===== config.mk =====
export PLATFORM = ihp-sg13g2
export DESIGN_NAME = cpu_req_driver
export DESIGN_NICKNAME = d
export VERILOG_FILES = /design/src/rtl/cpu_drv_pkg.sv /design/src/rtl/req_table.sv /design/src/rtl/cpu_req_driver.sv
export SDC_FILE = /design/constraint.sdc
export NUM_CORES = 2
export LEC_CHECK = 0
export BUFFER_PORTS_ARGS = -buffer_cell sg13g2_buf_4
export CAP_MARGIN = 10
export CORE_MARGIN = 22
export CORE_UTILIZATION = 56
export DETAILED_ROUTE_END_ITERATION = 7
export PLACE_DENSITY = 0.81
export SLEW_MARGIN = 20
export SYNTH_ARGS = -nofsm -noshare
export SYNTH_HDL_FRONTEND = slang
export SYNTH_HIERARCHICAL = 1
export SYNTH_SLANG_ARGS = --single-unit

===== constraint.sdc =====
create_clock -name clk -period 2 [get_ports clk]
set_input_delay 0.4 -clock clk [delete_from_list [all_inputs] [get_ports clk]]
set_output_delay 0.4 -clock clk [all_outputs]
set_load 0.02 [all_outputs]

===== src/rtl/cpu_drv_pkg.sv =====
// Shared definitions for the scripted CPU-side request driver:
// FSM state encoding, request-table entry layout and small helpers.
package cpu_drv_pkg;

  typedef enum logic [2:0] {
    ST_IDLE,
    ST_FETCH,
    ST_REQ,
    ST_GAP,
    ST_DONE
  } drv_state_t;

  // Request table entry: {chk, rw, addr[23:0], data[7:0]}
  localparam int ENTRY_W = 34;
  localparam int CHK_BIT = 33;
  localparam int RW_BIT  = 32;
  localparam int ADDR_HI = 31;
  localparam int ADDR_LO = 8;
  localparam int DATA_HI = 7;
  localparam int DATA_LO = 0;

  localparam logic RW_READ  = 1'b1;
  localparam logic RW_WRITE = 1'b0;

  // Build a table entry from its fields.
  function automatic logic [ENTRY_W-1:0] pack_entry(input logic chk, input logic rw,
                                                    input logic [23:0] addr,
                                                    input logic [7:0] data);
    return {chk, rw, addr, data};
  endfunction

  // Increment an 8-bit error counter, sticking at 255.
  function automatic logic [7:0] sat_inc8(input logic [7:0] v);
    return (v == 8'hFF) ? v : v + 8'd1;
  endfunction

endpackage


===== src/rtl/req_table.sv =====
// Request table: single write port plus one registered read port.
// Contents are intentionally not reset.
module req_table #(
  parameter int DEPTH = 64,
  parameter int WIDTH = 34,
  parameter int AW    = $clog2(DEPTH)
) (
  input  logic             clk,
  input  logic             we,
  input  logic [AW-1:0]    waddr,
  input  logic [WIDTH-1:0] wdata,
  input  logic [AW-1:0]    raddr,
  output logic [WIDTH-1:0] rdata
);

  logic [WIDTH-1:0] mem_reg [DEPTH];

  // Write when enabled; read every cycle with one cycle of latency (old data on collision).
  always_ff @(posedge clk) begin
    if (we) begin
      mem_reg[waddr] <= wdata;
    end
    rdata <= mem_reg[raddr];
  end

endmodule


===== src/rtl/cpu_req_driver.sv =====
// Scripted CPU-port initiator: replays the request table over the
// ce_cpu/RDY_cpu handshake, checks read data and reports pass/fail.
module cpu_req_driver
  import cpu_drv_pkg::*;
#(
  parameter int DEPTH       = 64,
  parameter int GAP_CYC     = 1,
  parameter int TIMEOUT_CYC = 1024
) (
  input  logic                     clk,
  input  logic                     reset,
  input  logic                     prog_we,
  input  logic [$clog2(DEPTH)-1:0] prog_addr,
  input  logic [33:0]              prog_data,
  input  logic [$clog2(DEPTH):0]   num_req,
  input  logic                     start,
  output logic [23:0]              addr_cpu,
  output logic [7:0]               data_cpu_wr,
  input  logic [7:0]               data_cpu_rd,
  output logic                     rw_cpu,
  output logic                     ce_cpu,
  input  logic                     RDY_cpu,
  output logic                     busy,
  output logic                     done,
  output logic                     pass,
  output logic [7:0]               err_cnt,
  output logic                     timeout,
  output logic [7:0]               last_rd
);

  localparam int IW = $clog2(DEPTH);
  localparam int NW = IW + 1;
  localparam int TW = (TIMEOUT_CYC > 1) ? $clog2(TIMEOUT_CYC) : 1;
  localparam int GW = (GAP_CYC > 1) ? $clog2(GAP_CYC) : 1;

  drv_state_t           state_reg;
  logic [IW-1:0]        idx_reg;
  logic [NW-1:0]        num_reg;
  logic [TW-1:0]        wait_cnt_reg;
  logic [GW-1:0]        gap_cnt_reg;
  logic                 start_reg;
  logic                 chk_reg;
  logic [IW-1:0]        rd_addr;
  logic [ENTRY_W-1:0]   entry;
  logic                 start_accept;
  logic                 last_entry;
  logic                 table_we;

  // The table can only be reprogrammed between runs.
  assign table_we     = prog_we && !busy;
  // A start is taken only when idle/done and no start is already pending.
  assign start_accept = start && !start_reg &&
                        (state_reg == ST_IDLE || state_reg == ST_DONE);
  assign last_entry   = ({1'b0, idx_reg} == (num_reg - NW'(1)));

  // Read address runs one step ahead so the entry is ready by the end of FETCH.
  always_comb begin
    rd_addr = idx_reg;
    if (state_reg == ST_IDLE || state_reg == ST_DONE) begin
      rd_addr = '0;
    end else if (state_reg == ST_GAP) begin
      rd_addr = idx_reg + IW'(1);
    end
  end

  req_table #(
    .DEPTH (DEPTH),
    .WIDTH (ENTRY_W),
    .AW    (IW)
  ) u_table (
    .clk   (clk),
    .we    (table_we),
    .waddr (prog_addr),
    .wdata (prog_data),
    .raddr (rd_addr),
    .rdata (entry)
  );

  // Run sequencer with all CPU-port and status outputs registered.
  always_ff @(posedge clk) begin
    if (reset) begin
      state_reg    <= ST_IDLE;
      idx_reg      <= '0;
      num_reg      <= '0;
      wait_cnt_reg <= '0;
      gap_cnt_reg  <= '0;
      start_reg    <= 1'b0;
      chk_reg      <= 1'b0;
      addr_cpu     <= '0;
      data_cpu_wr  <= '0;
      rw_cpu       <= RW_READ;
      ce_cpu       <= 1'b0;
      busy         <= 1'b0;
      done         <= 1'b0;
      pass         <= 1'b0;
      err_cnt      <= '0;
      timeout      <= 1'b0;
      last_rd      <= '0;
    end else begin
      start_reg <= 1'b0;
      if (start_accept) begin
        start_reg <= 1'b1;
        num_reg   <= num_req;
      end

      case (state_reg)
        ST_IDLE, ST_DONE: begin
          if (start_reg) begin
            idx_reg <= '0;
            done    <= 1'b0;
            pass    <= 1'b0;
            err_cnt <= '0;
            timeout <= 1'b0;
            if (num_reg == '0) begin
              state_reg <= ST_DONE;
              done      <= 1'b1;
              pass      <= 1'b1;
            end else begin
              state_reg <= ST_FETCH;
              busy      <= 1'b1;
            end
          end
        end

        ST_FETCH: begin
          addr_cpu     <= entry[ADDR_HI:ADDR_LO];
          data_cpu_wr  <= entry[DATA_HI:DATA_LO];
          rw_cpu       <= entry[RW_BIT];
          chk_reg      <= entry[CHK_BIT];
          ce_cpu       <= 1'b1;
          wait_cnt_reg <= '0;
          state_reg    <= ST_REQ;
        end

        ST_REQ: begin
          if (RDY_cpu) begin
            ce_cpu      <= 1'b0;
            gap_cnt_reg <= '0;
            state_reg   <= ST_GAP;
            if (rw_cpu == RW_READ) begin
              last_rd <= data_cpu_rd;
              if (chk_reg && (data_cpu_rd != data_cpu_wr)) begin
                err_cnt <= sat_inc8(err_cnt);
              end
            end
          end else if (wait_cnt_reg == TW'(TIMEOUT_CYC - 1)) begin
            ce_cpu    <= 1'b0;
            timeout   <= 1'b1;
            err_cnt   <= sat_inc8(err_cnt);
            busy      <= 1'b0;
            done      <= 1'b1;
            pass      <= 1'b0;
            state_reg <= ST_DONE;
          end else begin
            wait_cnt_reg <= wait_cnt_reg + TW'(1);
          end
        end

        ST_GAP: begin
          if (gap_cnt_reg == GW'(GAP_CYC - 1)) begin
            if (last_entry) begin
              busy      <= 1'b0;
              done      <= 1'b1;
              pass      <= (err_cnt == '0);
              state_reg <= ST_DONE;
            end else begin
              idx_reg   <= idx_reg + IW'(1);
              state_reg <= ST_FETCH;
            end
          end else begin
            gap_cnt_reg <= gap_cnt_reg + GW'(1);
          end
        end

        default: begin
          state_reg <= ST_IDLE;
        end
      endcase
    end
  end

endmodule


# --- Word level (Yosys, flattened, before mapping) ---
# Memories as Yosys holds them, arrays and structs flattened. A register that Yosys moved wholly into a read port is not among the register bits.
# Index checks and enable logic that the tools add are counted.
totals:
  regBits: 83
  ram_bits: 2176
  memories: 1
mem_list:
  columns: ["memory", "depth", "word_bits", "rd", "rd_clocked_by_memory_dff", "write_ports", "line", "rtl"]
  rows:
  - ["u_table.mem_reg", 64, 34, 1, 1, 1, "req_table.sv:16", "logic [WIDTH-1:0] mem_reg [DEPTH];"]
op_classes:
  n_addsub: 5
  eq_ne: 20
  mux: 50
  reduce_logical: 26
op_table:
  columns: ["operator", "n"]
  rows:
  - ["$mux W8", 6]
  - ["$mux W6", 5]
  - ["$mux W1", 21]
  - ["$mux W10", 2]
  - ["$pmux W10 S2", 1]
  - ["$mux W3", 6]
  - ["$ne A2 B2 Y1 const B", 9]
  - ["$pmux W8 S2", 1]
  - ["$pmux W3 S4", 1]
  - ["$pmux W6 S2", 1]
  - ["$add A10 B1 Y10 const B", 1]
  - ["$eq A10 B10 Y1 const B", 1]
  - ["$ne A3 B3 Y1 const B", 3]
  - ["$pmux W1 S3", 3]
  - ["$reduce_and A3 Y1", 3]
  - ["$add A8 B1 Y8 const B", 1]
  - ["$eq A8 B8 Y1 const B", 1]
  - ["$logic_not A8 Y1", 1]
  - ["$ne A8 B8 Y1", 1]
  - ["$reduce_and A4 Y1", 2]
  - ["$reduce_bool A2 Y1", 4]
  - ["$eq A6 B7 Y1", 1]
  - ["$logic_not A7 Y1", 1]
  - ["$reduce_and A7 Y1", 1]
  - ["other kinds (16)", 24]

# --- Logic depth before layout (Yosys ltp) ---
depth:
  depth_word: 6
  ltp_mapped: 17
  mapped_depth_nobuf: 12

# --- Hierarchy ---
# Netlist, hierarchy kept.
by_module_without_submodules:
  columns: ["mod", "instances", "cells_per_inst", "area_per_inst_um2", "seq_area_each_um2"]
  rows:
  - ["req_table", 1, 6222, 189666.6, 108265.2]
  - ["cpu_req_driver", 1, 540, 8164.6, 4017.1]

# --- Worst setup path before layout ---
# OpenSTA, ideal clock, no wires.
synth_path:
  kind: "register -> register"
  from: "register state_reg[2]"
  to: "register u_table.rdata[16], read port of u_table.mem_reg"
  t_arrival_ps: 1755
  t_required_ps: 1878
  setup_slack_ps: 123
  path_stages_with_launch: 16
  n_path_buf: 5
  cell_sequence: "dfrbpq_1 -> buf_1 -> inv_1 -> nand2_1 -> nor2_1 -> buf_1 -> nor2_1 -> a21oi_1 -> o21ai_1 -> buf_8 -> inv_1 -> buf_4 -> buf_4 -> mux4_1 -> a22oi_1 -> nand2_1"
synth_via:
  elab_chain_cells: 3
  elab_cells_between_ends: 6
  classes_between: "eq/ne: 2; mux: 2; reduce/logical: 2"
synth_rtl:
  columns: ["item", "line", "rtl"]
  rows:
  - ["start: declaration", "cpu_req_driver.sv:36", "drv_state_t state_reg;"]
  - ["start signal: assignment", "cpu_req_driver.sv:82", "state_reg <= ST_IDLE;"]
  - ["start signal: assignment", "cpu_req_driver.sv:115", "state_reg <= ST_DONE;"]
  - ["start signal: assignment", "cpu_req_driver.sv:119", "state_reg <= ST_FETCH;"]
  - ["$eq A3 B2 Y1 (tied with other cells)", "cpu_req_driver.sv:61", "end else if (state_reg == ST_GAP) begin"]
  - ["$mux W6 or $logic_or A1 B1 Y1 (tied branches)", "cpu_req_driver.sv:61, cpu_req_driver.sv:59", null]
  - ["$mux W6 *", "cpu_req_driver.sv:59", "if (state_reg == ST_IDLE || state_reg == ST_DONE) begin"]
  - ["via rd_addr[4]", "cpu_req_driver.sv:43", "logic [IW-1:0] rd_addr;"]
  - ["end: declaration", "req_table.sv:13", "output logic [WIDTH-1:0] rdata"]
# The timed path passes the listed nets; every way through them passes the cells marked *.
# A chain may end at the register's enable or synchronous reset.

# --- Worst setup path after layout ---
layout_path:
  from: "register idx_reg[1]"
  to: "register u_table.rdata[32], read port of u_table.mem_reg"
layout_via:
  elab_chain_cells: 3
layout_rtl:
  columns: ["item", "line", "rtl"]
  rows:
  - ["start: declaration", "cpu_req_driver.sv:37", "logic [IW-1:0] idx_reg;"]
  - ["start signal: assignment", "cpu_req_driver.sv:167", "idx_reg <= idx_reg + IW'(1);"]
  - ["$add A6 B1 Y6", "cpu_req_driver.sv:62", "rd_addr = idx_reg + IW'(1);"]
  - ["$mux W6", "cpu_req_driver.sv:61", null]
  - ["$mux W6", "cpu_req_driver.sv:59", null]
  - ["via rd_addr[2]", "cpu_req_driver.sv:43", null]
# The timed path passes the listed nets, and every way through them passes these cells.

==> flow_metrics.tcl <==
set metrics [dict create \
    leakage_nw 9170 \
    grt_overflow_total 0 \
    hp-class "primary input to flip-flop" \
    wl_metal3_mm 196 \
    post-route-min-period_ns 2.10 \
    slowest_stage "mux4_1" \
    crit_path_frequent_cell "buf_8" \
    seq_area_frac_synth 0.568 \
    p_clk_frac 0.350 \
    cp_data_required_time_ns 2.34 \
    port_buffers 113 \
    synth_top_area_cell "dfrbpq_1" \
    cap_violations 0 \
    outcome "complete, but fails checks" \
    max-slew-margin-rel 0.819 \
    fp-row-count 157 \
    post-route-worst-setup-slack_ns -0.103 \
    cts_buffers 368 \
    antenna_found_initial 5 \
    netlist_top_cells_area "dfrbpq_1, mux2_1, mux4_1" \
    ys.flop_type "dfrbpq_1" \
    cp_num_buf_inv 6 \
    cts_num_sinks 2292 \
    p_per_area_nw_per_um2 513 \
    arrival_ns 2.44 \
    postLayoutCoreUtil 0.689 \
    crit_family "buffers and inverters" \
    power_switching_w 0.0202 \
    worstMarginPinSlew_ns 0.453 \
    syn_area_um2 198000 \
    die_w_um 638 \
    syn_area_per_cell_um2 29.3 \
    crit_chain "nand2_1, nor3_2, a21oi_2, o21ai_1, buf_8, buf_8, buf_4, buf_8, buf_8, buf_8, mux4_1, mux4_1, a22oi_1, nand2_1" \
    max-vdd-ir-drop_uv 6870 \
    slew_violations 0 \
    cp_max_fo 8 \
    die_h_um 638 \
    dr.pass1.iters 5 \
    placed_cells 9693 \
    drcViolationCount 0 \
    grt_max_degree 17 \
    area_growth_syn_to_layout_pct 22.9 \
    grt_pass1_wl_mm 617 \
    largest_reg_flops 2176 \
    synth_cells 6762 \
    ant_nets 0 \
    cts.clk_slew.worst_paths_ns 0.02 \
    ys_warn_count 4 \
    worstSkewPairLatency_ns 0.47 \
    gp_congestion 0.520 \
    core_um2 353000 \
    p_int_w 0.105 \
    nNetsFinal 10189 \
    start_util 0.561 \
    synthTopCellsByCount "dfrbpq_1, mux2_1, mux4_1" \
    drt-initial-drc-count 3941 \
    tapCellCount 0 \
    end_kind "flip-flop" \
    setup_viol_count_final 30 \
    die-area_um2 408000 \
    grtUsageTotal 0.133 \
    grt_pass1_vias 69977 \
    wl_metal4_mm 14.7 \
    finalHoldViolations 0 \
    max_stage_delay_ns 0.28 \
    root_buffer "buf_16" \
    drv_fanout 1 \
    fmax_mhz 475 \
    synth_cell_types 40 \
    wl_metal2_mm 222 \
    violations "fanout limit, setup timing" \
    tritoncts "done" \
    h-tree-depth 6 \
    num_vias 65803 \
    path_class "flip-flop to flip-flop" \
    dpl.hpwl_mm 317 \
    seqPwrFrac 0.587 \
    routed_wl_mm 433 \
    yosys_register_bits 2292 \
    cp-start-kind "flip-flop" \
    fin_cells 10165 \
    avgViaCountPerCell 6.47 \
    finClkSkew_ns 0.0139 \
    drive_gt1_frac 0.146 \
    cts_buffer_depth 4 \
    synth.most_common_cell "dfrbpq_1" \
    synth_top_area_frac 0.568 \
    p_comb_frac 0.064 \
    pin_count 114 \
    wl_per_cell_um 42.6 \
    rsz0062_at_grt "true" \
    swShare 0.162 \
    timing.final.crit_share 1.05 \
]
[worst paths after layout]
check | startpoint | to | slack (ns) | depth (start not counted)
worst min-delay path | num_req[4] | num_reg[4] | 0.13 | 3
worst max register to register | idx_reg[1] | u_table/rdata[32] | -0.10 | 14
worst max-delay path | idx_reg[1] | u_table/rdata[32] | -0.10 | 14
worst min register to register | addr_cpu[23] | addr_cpu[23] | 0.30 | 2
[power groups by stage]
stage | sequential (W) | clock, W | combinational [W]
finish | 0.0732 | 0.0436 | 0.00793
global route | 0.0736 | 0.0451 | 0.00852
CTS | 0.0731 | 0.0434 | 0.00770
detailed placement | 0.0735 | 0 | 0.00751
global placement | 0.0733 | 0 | 0.00726
floorplan | 0.0724 | 0 | 0.00604
[timing repair]
| item | in CTS | in global routing |
|---|---|---|
| setup endpoints to repair | 34 | 34 |
| pin swaps | 64 | 65 |
| hold endpoints to repair | 10 | 1 |
| setup buffers | 43 | 23 |
| gates cloned | 0 | 0 |
| hold buffers | 7 | 1 |
| resized for setup | 238 | 90 |
[layer usage]
| metal | global-route usage | share of wire |
|---|---|---|
| Metal2 | 0.317 | 0.51 |
| Metal3 | 0.220 | 0.45 |
| Metal4 | 0.00415 | 0.034 |
| Metal5 | 0 | 0.00043 |
[cell type report]
cell class / instances / area, um^2
sequential: 2292 / 112000
fill: 13344 / 110000
multi-input combinational: 3663 / 72400
timing repair buffer: 1492 / 23400
clock buffer: 401 / 18200
tie: 2292 / 16600
inverter: 20 / 118
antenna: 4 / 21.8
clock inverter: 1 / 10.9
[layout by cell type, fill, tap and decap left out, drive strengths merged, types with 42 or more instances in the layout]
cell,n
nor2,150
buf,1885
nand2b,42
a22oi,49
mux2,2234
a21oi,117
o21ai,47
nand2,169
tiehi,2292
mux4,633
dfrbpq,2292
[cells by family (layout without fill, tap and decap cells)]
family                 Yosys count  in the layout  synth area share
multiplexers                  2867           2867             0.327
XOR/XNOR                        18             18           0.00132
AO/OA/AOI/OAI                  233            233            0.0116
other                            2           2296         0.0000734
buffers and inverters          805           1914            0.0683
AND/OR/NAND/NOR                545            545            0.0244
flip-flops                    2292           2292             0.568
[worst reg2reg max path, delay by kind of cell (launching register included)]
family	cells	stage delay, ns
buffers and inverters	6	0.65
AO/OA/AOI/OAI	3	0.32
flip-flops	1	0.21
multiplexers	2	0.49
AND/OR/NAND/NOR	3	0.33
[stage by stage]
stage | setup TNS, ns | cell area, um^2 | hold WS [ns] | worst slack [ns] | total power [W]
2_1_floorplan | 0 | 214000 | 0.263 | 0.123 | 0.0784
3_3_place_gp | -9.79 | 221000 | 0.294 | -0.543 | 0.0805
3_5_place_dp | -12.19 | 221000 | 0.297 | -0.587 | 0.0811
4_1_cts | -2.00 | 242000 | 0.00123 | -0.122 | 0.124
5_1_grt | -5.32 | 243000 | 0.00394 | -0.219 | 0.127
6_report | -1.16 | 243000 | 0.130 | -0.103 | 0.125
Power figures use the tool's default switching activity.
